[src/rtl/c_mult_pkg.sv]
// Shared types for the complex-multiplier partial-product stage: FSM states,
// product-select codes and width helpers (W = 2**(N-1), P = 2**N).
package c_mult_pkg;

   localparam int N_DEF = 4;

   function automatic int w_of(input int n);
      return 2 ** (n - 1);
   endfunction

   function automatic int p_of(input int n);
      return 2 ** n;
   endfunction

   typedef enum logic [2:0] {
      IDLE, MUL_RR, MUL_II, OUT_RE, MUL_RI, MUL_IR, OUT_IM
   } state_t;

   typedef enum logic [1:0] {
      SEL_RR, SEL_II, SEL_RI, SEL_IR
   } sel_t;

endpackage

[src/rtl/c_mult_pp_seq_seq_mul.sv]
// Signed WxW shift-add multiplier: start_i pulses on cycle 0, done_o/prod_o are valid
// combinationally on cycle W-1; operands must stay stable meanwhile, no backpressure.
module seq_mul #(
   parameter  int W  = 8,
   localparam int P  = 2 * W,
   localparam int CW = $clog2(W + 1)
) (
   input  logic         clk,
   input  logic         rst_n,
   input  logic         start_i,
   input  logic [W-1:0] a_i,
   input  logic [W-1:0] b_i,
   output logic         done_o,
   output logic [P-1:0] prod_o
);

   logic [W:0]    ma, mb;
   logic          neg, step;
   logic [CW-1:0] k, cnt_q, cnt_d;
   logic          busy_q, busy_d;
   logic [P-1:0]  acc_q, acc_d, pp, acc_nxt;

   // W+1-bit magnitudes keep |-2**(W-1)| representable
   always_comb begin
      ma      = a_i[W-1] ? (~{a_i[W-1], a_i} + (W+1)'(1)) : {a_i[W-1], a_i};
      mb      = b_i[W-1] ? (~{b_i[W-1], b_i} + (W+1)'(1)) : {b_i[W-1], b_i};
      neg     = a_i[W-1] ^ b_i[W-1];
      step    = start_i | busy_q;
      k       = start_i ? '0 : cnt_q;
      pp      = mb[k] ? ({{(P-W-1){1'b0}}, ma} << k) : '0;
      acc_nxt = (start_i ? '0 : acc_q) + pp;
      done_o  = step && (k == CW'(W - 1));
      prod_o  = neg ? (~acc_nxt + P'(1)) : acc_nxt;
      busy_d  = busy_q;
      cnt_d   = cnt_q;
      acc_d   = acc_q;
      if (step) begin
         acc_d  = acc_nxt;
         cnt_d  = k + CW'(1);
         busy_d = !done_o;
      end
   end

   always_ff @(posedge clk or negedge rst_n) begin
      if (!rst_n) begin
         busy_q <= 1'b0;
         cnt_q  <= '0;
         acc_q  <= '0;
      end else begin
         busy_q <= busy_d;
         cnt_q  <= cnt_d;
         acc_q  <= acc_d;
      end
   end

endmodule

[src/rtl/c_mult_pp_seq.sv]
// Sequential partial products for c_multiplier (a*b, or a*conj(b) with C_MULT_CONJ_EN); real pair
// valid 2W+1 cycles after accept, imag pair 2W+1 after real handshake; out_ready=0 freezes all outputs.
module c_mult_pp_seq
   import c_mult_pkg::*;
#(
   parameter  int N = N_DEF,
   localparam int W = w_of(N),
   localparam int P = p_of(N)
) (
   input  logic         clk,
   input  logic         rst_n,
   input  logic         in_valid,
   output logic         in_ready,
   input  logic [W-1:0] ar,
   input  logic [W-1:0] ai,
   input  logic [W-1:0] br,
   input  logic [W-1:0] bi,
   output logic         out_valid,
   input  logic         out_ready,
   output logic [P-1:0] out_x,
   output logic [P-1:0] out_y,
   output logic         out_add,
   output logic         out_imag
);

`ifdef C_MULT_CONJ_EN
   localparam bit CONJ = 1'b1;
`else
   localparam bit CONJ = 1'b0;
`endif

   state_t       state_q, state_d;
   sel_t         sel;
   logic         start_q, start_d;
   logic [W-1:0] ar_q, ai_q, br_q, bi_q, ar_d, ai_d, br_d, bi_d;
   logic [P-1:0] p0_q, p1_q, p0_d, p1_d;
   logic [W-1:0] mul_a, mul_b;
   logic         mul_done;
   logic [P-1:0] mul_prod;

   seq_mul #(.W(W)) u_mul (
      .clk    (clk),
      .rst_n  (rst_n),
      .start_i(start_q),
      .a_i    (mul_a),
      .b_i    (mul_b),
      .done_o (mul_done),
      .prod_o (mul_prod)
   );

   always_comb begin
      state_d = state_q;
      start_d = 1'b0;
      sel     = SEL_RR;
      ar_d    = ar_q;
      ai_d    = ai_q;
      br_d    = br_q;
      bi_d    = bi_q;
      p0_d    = p0_q;
      p1_d    = p1_q;
      case (state_q)
         IDLE: if (in_valid) begin
            ar_d    = ar;
            ai_d    = ai;
            br_d    = br;
            bi_d    = bi;
            state_d = MUL_RR;
            start_d = 1'b1;
         end
         MUL_RR: if (mul_done) begin
            p0_d    = mul_prod;
            state_d = MUL_II;
            start_d = 1'b1;
         end
         MUL_II: begin
            sel = SEL_II;
            if (mul_done) begin
               p1_d    = mul_prod;
               state_d = OUT_RE;
            end
         end
         OUT_RE: if (out_ready) begin
            state_d = MUL_RI;
            start_d = 1'b1;
         end
         // conjugate build swaps the imag pair so add_sub yields ai*br - ar*bi
         MUL_RI: begin
            sel = SEL_RI;
            if (mul_done) begin
               if (CONJ) p1_d = mul_prod;
               else      p0_d = mul_prod;
               state_d = MUL_IR;
               start_d = 1'b1;
            end
         end
         MUL_IR: begin
            sel = SEL_IR;
            if (mul_done) begin
               if (CONJ) p0_d = mul_prod;
               else      p1_d = mul_prod;
               state_d = OUT_IM;
            end
         end
         OUT_IM: if (out_ready) state_d = IDLE;
         default: state_d = IDLE;
      endcase
   end

   always_comb begin
      mul_a = ar_q;
      mul_b = br_q;
      case (sel)
         SEL_II: begin mul_a = ai_q; mul_b = bi_q; end
         SEL_RI: begin mul_a = ar_q; mul_b = bi_q; end
         SEL_IR: begin mul_a = ai_q; mul_b = br_q; end
         default: ;
      endcase
   end

   always_ff @(posedge clk or negedge rst_n) begin
      if (!rst_n) begin
         state_q <= IDLE;
         start_q <= 1'b0;
         ar_q    <= '0;
         ai_q    <= '0;
         br_q    <= '0;
         bi_q    <= '0;
         p0_q    <= '0;
         p1_q    <= '0;
      end else begin
         state_q <= state_d;
         start_q <= start_d;
         ar_q    <= ar_d;
         ai_q    <= ai_d;
         br_q    <= br_d;
         bi_q    <= bi_d;
         p0_q    <= p0_d;
         p1_q    <= p1_d;
      end
   end

   assign in_ready  = (state_q == IDLE);
   assign out_valid = (state_q == OUT_RE) || (state_q == OUT_IM);
   assign out_x     = p0_q;
   assign out_y     = p1_q;
   assign out_imag  = (state_q == OUT_IM);
   assign out_add   = CONJ ? (state_q == OUT_RE) : (state_q == OUT_IM);

endmodule

[config.mk]
export PLATFORM = ihp-sg13g2
export DESIGN_NAME = c_mult_pp_seq
export DESIGN_NICKNAME = d
export VERILOG_FILES = /design/src/rtl/c_mult_pkg.sv /design/src/rtl/c_mult_pp_seq_seq_mul.sv /design/src/rtl/c_mult_pp_seq.sv
export SDC_FILE = /design/constraint.sdc
export NUM_CORES = 1
export LEC_CHECK = 0
export BUFFER_PORTS_ARGS = -buffer_cell sg13g2_buf_2
export CAP_MARGIN = 0
export CORE_MARGIN = 24
export CORE_UTILIZATION = 40
export CTS_CLUSTER_SIZE = 5
export DETAILED_ROUTE_END_ITERATION = 10
export GPL_ROUTABILITY_DRIVEN = 0
export SLEW_MARGIN = 30
export SYNTH_ARGS = -nofsm -noshare
export SYNTH_HDL_FRONTEND = slang
export SYNTH_HIERARCHICAL = 1
export SYNTH_SLANG_ARGS = --single-unit
[constraint.sdc]
create_clock -name clk -period 6.3 [get_ports clk]
set_clock_uncertainty 0.1 [all_clocks]
set_input_delay 0.63 -clock clk [delete_from_list [all_inputs] [get_ports clk]]
set_output_delay 0.63 -clock clk [all_outputs]
set_load 0.01 [all_outputs]
==> flow_summary.ini, run 1 <==
[cells_and_area]
fin_util_pct = 44.92
nFillCells = 1883
fin_area_um2 = 13950
diodes = 0
nets = 991
area_growth_pct = 9.083
final_layout_size_suffix_gt1_share_pct = 10.83

[outcome]
violations = fanout limit
outcome = finished with violations

[drt]
drc_errors = 0
routed_wl_um = 26110
drt_iter0_drc = 371
wl_per_cell_um = 27.20
dr_total_vias = 6499
wl_metal4_um = 648
vias_per_cell = 6.770
dr.pass1.iters = 4
wl_metal3_um = 12160
antenna_left = 0
metal2Wirelength_um = 13300

[floorplan]
die_w_um = 226.8
start_util_pct = 41.18
core_area_um2 = 31050
die_area_um2 = 51430
fp.dieH_um = 226.8
num_tap_cells = 0
row_count = 46
num_io_pins = 72

[yosys]
syn-mean-instance-area_um2 = 14.90
ys_seq_elements = 89
synth.most_common_cell = dfrbpq_1
synth_common_cells = dfrbpq_1 (89), mux2_1 (85), nor2_1 (69)
synthDistinctLibCells = 39
synth_top_cell_area_share_pct = 34.11
netlist.top_cell.by_area = dfrbpq_1
synth_area_leaders = dfrbpq_1 (34%), mux2_1 (12%), a221oi_1 (4.7%)
syn_area_um2 = 12780
synth_warnings = 4
syn_inst = 858
syn_nets = 894
synth_seq_area_share_pct = 34.11
synthFlopType = dfrbpq_1

[sta]
finalHoldViolations = 0
min_period_ps = 4673
grt_setup_unrepaired = no
fin_crit_sh_pct = 74.17
timing.final.ws_setup_ps = 1627
tightestPinTransition_ps = 503.2
slew_headroom_pct = 79.93
fmax_mhz = 214.0
finalMaxSlewViolations = 0
totalNegativeSetupSlack_ps = 0
drv_fanout = 1
setup_violations = 0

[global_route]
grt_pass1_vias = 6743
overflow = 0
grtUsageTotal_pct = 6.822
grt_max_degree = 17
grt_pass1_wl_um = 41950
antenna_found_initial = 0

[min_path]
hold_path_class = reg -> reg
worstHoldStart = u_mul/acc_q[12]

[clocking]
cts_buffers = 17
cts_tree = built
clk_path_buf_depth = 2
clk_pin_slew_ps = 30
clock_latency_ps = 310
clock_sinks = 89
hold_buffers = 0
htreeDepth = 4
cts_setup_buffers = 0
root_buffer = buf_8
cts_resized = 0

[placed_design]
dpl_worst_slack_ps = 1674
portBuffers = 71
post_dp_cell_area_um2 = 13160
hpwl_um = 20970

[setup_path]
crit_chain = buf_1 -> inv_1 -> mux2_1 -> a221oi_1 -> buf_1 -> buf_1 -> o21ai_1 -> a221oi_1 -> a221oi_1 -> nor4_2 -> a221oi_1 -> nor2_2 -> a21oi_2 -> xnor2_1 -> xnor2_1 -> nand4_1 -> nor4_2 -> and3_1 -> a21oi_2 -> xor2_1 -> o21ai_1 -> a221oi_1
critPathKind = reg -> reg
cp_data_arrival_time_ps = 4740
start_kind = flip-flop
critPathLaunch = state_q[1]
path_buf_inv = 4
path_max_fanout = 8
critical_path.top_delay_family = compound AO/OA/AOI/OAI gates
cpPeakStageDelay_ps = 460
path_common_cell = a221oi_1
end_kind = flip-flop
crit_slowest_cell = a221oi_1
r2r_start = state_q[1]
critPathRequiredTime_ps = 6360

[flow_run]
cap_viol_max_count = 0
==> flip-flops by register name (all words and copies together) (netlist names) <==
register      count
br_q              8
u_mul/busy_q      1
state_q           3
u_mul/cnt_q       4
start_q           1
bi_q              8
out_x            16
ai_q              8
u_mul/acc_q      16
ar_q              8
out_y            16
==> final cells by class <==
type / instances / area, um^2 / share of cell area [%]
multi-input cells: 653 / 7337 / 52.62
flip-flops and latches: 89 / 4360 / 31.26
repair buffers: 151 / 1225 / 8.782
clock buffers: 17 / 749.3 / 5.373
inverters: 43 / 235.9 / 1.691
clock inverters: 7 / 38.10 / 0.2732
==> worst min-delay path, stage by stage, from the launching register on <==
cell and delay (ps):
dfrbpq_1 180, nor2_1 60, a21oi_1 40
==> worst paths after layout <==
path                              endpoint  cells past startpoint  slack (ps)
hold / removal             u_mul/acc_q[12]                      2         200
setup reg to reg                 out_y[15]                     22        1630
setup / recovery                 out_y[15]                     22        1630
hold reg to reg            u_mul/acc_q[12]                      2         200
max in group asynchronous   u_mul/acc_q[7]                      5        4600
min in group asynchronous          ai_q[4]                      1         470
==> per-layer routing <==
layer	vias up	part of all wire, %	global-route usage, %
Metal1	3314	-	-
Metal2	3062	51	16.34
Metal3	123	47	11.44
Metal4	0	2.5	0
Metal5	-	0	0
==> cell usage in the layout (no fill, tap or decap), drive strengths merged, types with 13 or more instances in the layout <==
cell / count
nand3: 22
inv: 50
nor2: 71
nand2: 47
and2: 20
xnor2: 39
dfrbpq: 89
a221oi: 41
a21oi: 57
nand2b: 17
nor4: 25
or2: 35
buf: 168
nor2b: 13
a22oi: 13
nor3: 40
o21ai: 65
mux2: 85
a21o: 18
==> per-stage QoR <==
| step | hold slack [ps] | instances |
|---|---|---|
| final | 204.4 | 960 |
| after global routing | 211.4 | 960 |
| after CTS | 203.8 | 960 |
| after detailed placement | 197.1 | 936 |
| after global placement | 191.2 | 936 |
| after floorplan | 173.2 | 858 |
==> cells by family (layout without fill, tap and decap cells) <==
logic type	Yosys count	after routing	synth area share (%)
muxes	86	86	12.36
DFF	89	89	34.11
AOI/OAI and AO/OA	194	194	16.37
and+or+nand+nor	328	328	23.55
buffers and inverters	116	218	8.502
xor gates and xnor gates	45	45	5.109
Power of run 1 is not shown: default switching activity piles up to over one toggle a cycle in this logic, so the estimate is an artifact.
==> inputs of run 2 (changes only) <==
clock period = 4.4 ns   (was 6.3 ns; I/O delays follow)
==> run 2 against run 1 <==
Highest routed layer is now Metal5. The flow still finishes with violations (fanout limit). Routed wire length increased by 0.87%. Hold slack gained 4.7 ps. Largest cell class unchanged. Critical path type unchanged. Flip-flop and latch count is the same. Fmax grew 14%. Critical path depth is 1 lower. First-iteration DRC count is 2.2% lower. Global-route usage fell by 0.15 points.
==> flow_summary.ini, run 2 (synthesis gave the netlist of run 1 again) <==
[clocking]
hold_buffers = 0
htreeDepth = 4
clock_sinks = 89
cts_tree = built
root_buffer = buf_8
cts_buffers = 17
clk_pin_slew_ps = 30
clk_path_buf_depth = 2
clock_latency_ps = 300

[floorplan]
core_area_um2 = 31050
start_util_pct = 41.18
num_io_pins = 72
die_area_um2 = 51430
die_w_um = 226.8
num_tap_cells = 0
row_count = 46
fp.dieH_um = 226.8

[cells_and_area]
area_growth_pct = 10.56
final_common_cell = buf_1
nets = 1015
diodes = 0
layout_common_cells = buf_1 (97), dfrbpq_1 (89), mux2_1 (84)
final_layout_size_suffix_gt1_share_pct = 11.38
regArea_um2 = 4360
nFillCells = 1887
multi_input_area_um2 = 7339

[global_route]
grtUsageTotal_pct = 6.668
overflow = 0
grt_pass1_wl_um = 40410
grt_max_degree = 17
grt_pass1_vias = 6409
antenna_found_initial = 0

[sta]
fin_crit_sh_pct = 92.96
grt_setup_unrepaired = no
fmax_mhz = 244.5
finalMaxSlewViolations = 0
min_period_ps = 4090
slew_headroom_pct = 83.55
totalNegativeSetupSlack_ps = 0
tightestPinTransition_ps = 412.6
finalHoldViolations = 0
setup_violations = 0
drv_fanout = 1

[drt]
dr_total_vias = 6526
wl_per_cell_um = 26.77
drt_iter0_drc = 363
antenna_left = 0
routed_wl_um = 26340
drc_errors = 0
dr.pass1.iters = 5
vias_per_cell = 6.632

[setup_path]
r2r_start = state_q[2]
cp_data_arrival_time_ps = 4160
cpPeakStageDelay_ps = 310
path_buf_inv = 2
r2r-end = out_y[14]
crit_chain = buf_1 -> mux2_1 -> a221oi_1 -> buf_2 -> nor2_1 -> mux2_1 -> nor4_2 -> a21o_1 -> a21o_1 -> a21oi_1 -> o21ai_1 -> nand4_1 -> xnor2_1 -> xnor2_1 -> nand4_1 -> nor4_2 -> and3_1 -> nor2_1 -> xnor2_1 -> nor4_1 -> a221oi_1
r2r_setup_slack_ps = 310
start_kind = flip-flop
critical_path.top_delay_family = simple AND/OR/NAND/NOR gates
critPathRequiredTime_ps = 4470
end_kind = flip-flop
rr_worst_depth = 21
critPathKind = reg -> reg
path_max_fanout = 8
crit_slowest_cell = nor4_2
path_common_cell = xnor2_1

[min_path]
holdPathEnd = u_mul/acc_q[12]
hold_path_depth = 2
hold_path_class = reg -> reg
worstHoldStart = u_mul/acc_q[12]

[outcome]
violations = fanout limit
outcome = finished with violations

[placed_design]
hpwl_um = 20950
portBuffers = 71

[flow_run]
cap_viol_max_count = 0
## run 2: cell count changes in the layout (fill, tap and decap cells not counted)
| cell | delta |
|---|---|
| buf_1 | +17 |
| buf_2 | +7 |
| mux2_1 | -1 |
| mux2_2 | +1 |
## run 2: worst max path at each step
stage	endpoint	startpoint	depth (start not counted)	slack, ps
after floorplan	out_y[15]	state_q[2]	22	720
after global placement	out_y[15]	state_q[2]	23	320
after detailed placement	out_y[15]	state_q[0]	23	220
after CTS	out_y[15]	state_q[0]	23	210
after global routing	out_y[14]	state_q[2]	20	10
final	out_y[14]	state_q[2]	21	310
## run 2: what timing repair did
action	4_1_cts	5_1_grt
gates resized for setup	0	1
setup buffers	0	12
setup endpoints to repair	0	3
## run 2: tightest hold or removal path, delay by kind of cell, from the launching register on
family,cells,cell delay [ps]
DFF,1,180
and+or+nand+nor,1,60
AOI/OAI and AO/OA,1,30
## run 2: final cells by class
| type | instances | area share (%) |
|---|---|---|
| clock buffer | 17 | 5.302 |
| inverter | 43 | 1.669 |
| multi-input combinational | 653 | 51.93 |
| clock inverter | 7 | 0.2696 |
| timing repair buffer | 175 | 9.987 |
| sequential | 89 | 30.85 |
## run 2: layer usage
metal,routed length (um),global-route usage (%)
Metal2,13340,15.77
Metal3,12270,11.33
Metal4,693,0
Metal5,31,0
## run 2: per-stage QoR
step | instance area (um^2) | worst slack (ps) | instances | util, % | hold WS [ps]
floorplan | 12780 | 717.4 | 858 | - | 173.2
detailed placement | 13250 | 223.1 | 948 | 42.68 | 199.2
finish | 14130 | 310.0 | 984 | 45.52 | 209.1
global placement | 13250 | 321.3 | 948 | 42.68 | 193.7
CTS | 14040 | 210.3 | 972 | 45.21 | 198.6
global route | 14130 | 9.813 | 984 | 45.52 | 198.2
Power of run 2 is left out for the same reason.
==> inputs of run 3 (changes only) <==
SYNTH_HIERARCHICAL = not set   (was 1)
==> run 3 against run 2 <==
Synthesized cell count fell by 0.35%. Setup slack improved by 68 ps. Die area fell by 1.1%. Count of clock-buffer cells in the layout did not move. The flow still finishes with violations (fanout limit). Fmax rose by 1.7%. Global-route usage rose by 0.074 points. Highest routed layer unchanged. Area after synthesis fell by 1.4%. Via count fell by 1.9%. Register-to-register slack improved by 70 ps. Core utilization fell by 0.51 points. Critical endpoint is now out_x[15].
==> flow_summary.ini, run 3 <==
[cells_and_area]
final_common_cell = dfrbpq_1
layout_common_cells = dfrbpq_1 (89), mux2_1 (75), nand2_1 (74)
multi_input_area_um2 = 7443
final_layout_size_suffix_gt1_share_pct = 11.08
area_growth_pct = 9.944
diodes = 0
regArea_um2 = 4360
nFillCells = 1847
nets = 979

[yosys]
synth.most_common_cell = dfrbpq_1
ys_seq_elements = 89
synth_area_leaders = dfrbpq_1 (35%), mux2_1 (11%), o21ai_1 (4.9%)
netlist.top_cell.by_area = dfrbpq_1
syn_inst = 855
synth_warnings = 1
synth_common_cells = dfrbpq_1 (89), mux2_1 (75), nand2_1 (74)
synthFlopType = dfrbpq_1
synth_top_cell_area_share_pct = 34.58
syn-mean-instance-area_um2 = 14.75
synthDistinctLibCells = 39
syn_nets = 891
synth_seq_area_share_pct = 34.58
syn_area_um2 = 12610

[clocking]
cts_setup_buffers = 0
cts_buffers = 17
clk_pin_slew_ps = 30
clock_latency_ps = 310
clk_path_buf_depth = 2
root_buffer = buf_8
clock_sinks = 89
cts_resized = 0
hold_buffers = 0
htreeDepth = 4
cts_tree = built

[drt]
drt_iter0_drc = 340
wl_per_cell_um = 27.48
dr.pass1.iters = 5
drc_errors = 0
vias_per_cell = 6.752
routed_wl_um = 26050
wl_metal4_um = 860
wl_metal3_um = 11940
metal2Wirelength_um = 13250
dr_total_vias = 6401
antenna_left = 0

[setup_path]
r2r_start = state_q[2]
path_buf_inv = 1
rr_worst_depth = 19
r2r_setup_slack_ps = 380
critical_path.top_delay_family = simple AND/OR/NAND/NOR gates
cp_data_arrival_time_ps = 4120
path_max_fanout = 8
end_kind = flip-flop
crit_chain = nand3b_1 -> and3_1 -> a221oi_1 -> buf_1 -> a21o_1 -> a21oi_1 -> a22oi_1 -> and3_1 -> and4_2 -> a221oi_1 -> nor3_2 -> nor4_1 -> nor4_1 -> xnor2_1 -> o21ai_1 -> nor4_2 -> nand3_1 -> mux2_1 -> nand2b_1
critPathKind = reg -> reg
start_kind = flip-flop
cpPeakStageDelay_ps = 300
critPathRequiredTime_ps = 4500
critPathLaunch = state_q[2]
r2r-end = out_x[15]
cp-endpoint = out_x[15]
crit_slowest_cell = a22oi_1
cp.depth = 19

[global_route]
grt_pass1_wl_um = 40370
grtUsageTotal_pct = 6.742
overflow = 0
antenna_found_initial = 0
grt_max_degree = 17
grt_pass1_vias = 6245

[placed_design]
hpwl_um = 20680
portBuffers = 71

[floorplan]
core_area_um2 = 30800
num_tap_cells = 0
start_util_pct = 40.94
die_area_um2 = 50870
row_count = 46
num_io_pins = 72
die_w_um = 225.5
fp.dieH_um = 225.5

[sta]
slew_headroom_pct = 78.35
tightestPinTransition_ps = 542.9
min_period_ps = 4022
fmax_mhz = 248.6
fin_crit_sh_pct = 91.41
finalHoldViolations = 0
drv_fanout = 1
totalNegativeSetupSlack_ps = 0
finalMaxSlewViolations = 0
setup_violations = 0
grt_setup_unrepaired = no

[min_path]
hold_path_class = reg -> reg
hold_path_depth = 2

[outcome]
violations = fanout limit
outcome = finished with violations

[flow_run]
cap_viol_max_count = 0
## run 3: changes by cell type after synthesis, moves of 6 or more
cell      before  now
nor4_1        22   14
buf_1         35   53
a21o_1        18   24
a221oi_1      41   20
nor2b_1       11   26
nand3_1       22   30
buf_2         21    6
and3_1         5   16
nor3_1        38   31
inv_1         42   23
nand2_1       47   74
or2_1         35   11
mux2_1        85   75
## run 3: kinds of logic (layout without fill, tap and decap cells)
logic type	Yosys count	after routing	share of synthesized area [%]
AOI/OAI and AO/OA	182	182	15.01
muxes	79	79	12.00
buffers and inverters	94	187	6.390
xor gates and xnor gates	44	44	5.066
and+or+nand+nor	367	367	26.95
DFF	89	89	34.58
## run 3: cell type report
class / instances / area share (%)
sequential: 89 / 31.45
multi-input combinational: 672 / 53.69
clock inverter: 7 / 0.2749
clock buffer: 17 / 5.406
inverter: 23 / 0.9031
timing repair buffer: 140 / 8.272
## run 3: worst min path at each step
stage	from	endpoint	slack [ps]
after CTS	out_y[3]	out_y[3]	190
after floorplan	u_mul.acc_q[4]	u_mul.acc_q[4]	160
after global placement	u_mul.acc_q[4]	u_mul.acc_q[4]	170
after detailed placement	out_x[3]	out_x[3]	180
after global routing	br[1]	br_q[1]	170
final	out_x[0]	out_x[0]	190
## run 3: tightest hold or removal path, delay by kind of cell (launching register included)
kind	cells	cell delay (ps)
AOI/OAI and AO/OA	1	40
DFF	1	170
and+or+nand+nor	1	30
## run 3: stage by stage
stage	area, um^2	utilization (%)	setup WS (ps)	instances	hold WS (ps)
after floorplan	12610	-	1145	855	161.9
after global placement	13070	42.45	441.4	924	172.3
after CTS	13860	45.01	394.9	948	188.4
after global routing	13860	45.01	83.84	948	173.9
final	13860	45.01	378.1	948	186.3
after detailed placement	13070	42.45	399.5	924	175.4
## run 3: metal layers
layer   track usage (%)  share of wire (%)  vias to the layer above
Metal2            16.36                 51                     2958
Metal1                -                  -                     3279
Metal3            11.08                 46                      162
Metal5                0              0.027                        -
Metal4          0.06862                3.3                        2
Power of run 3 is left out for the same reason.
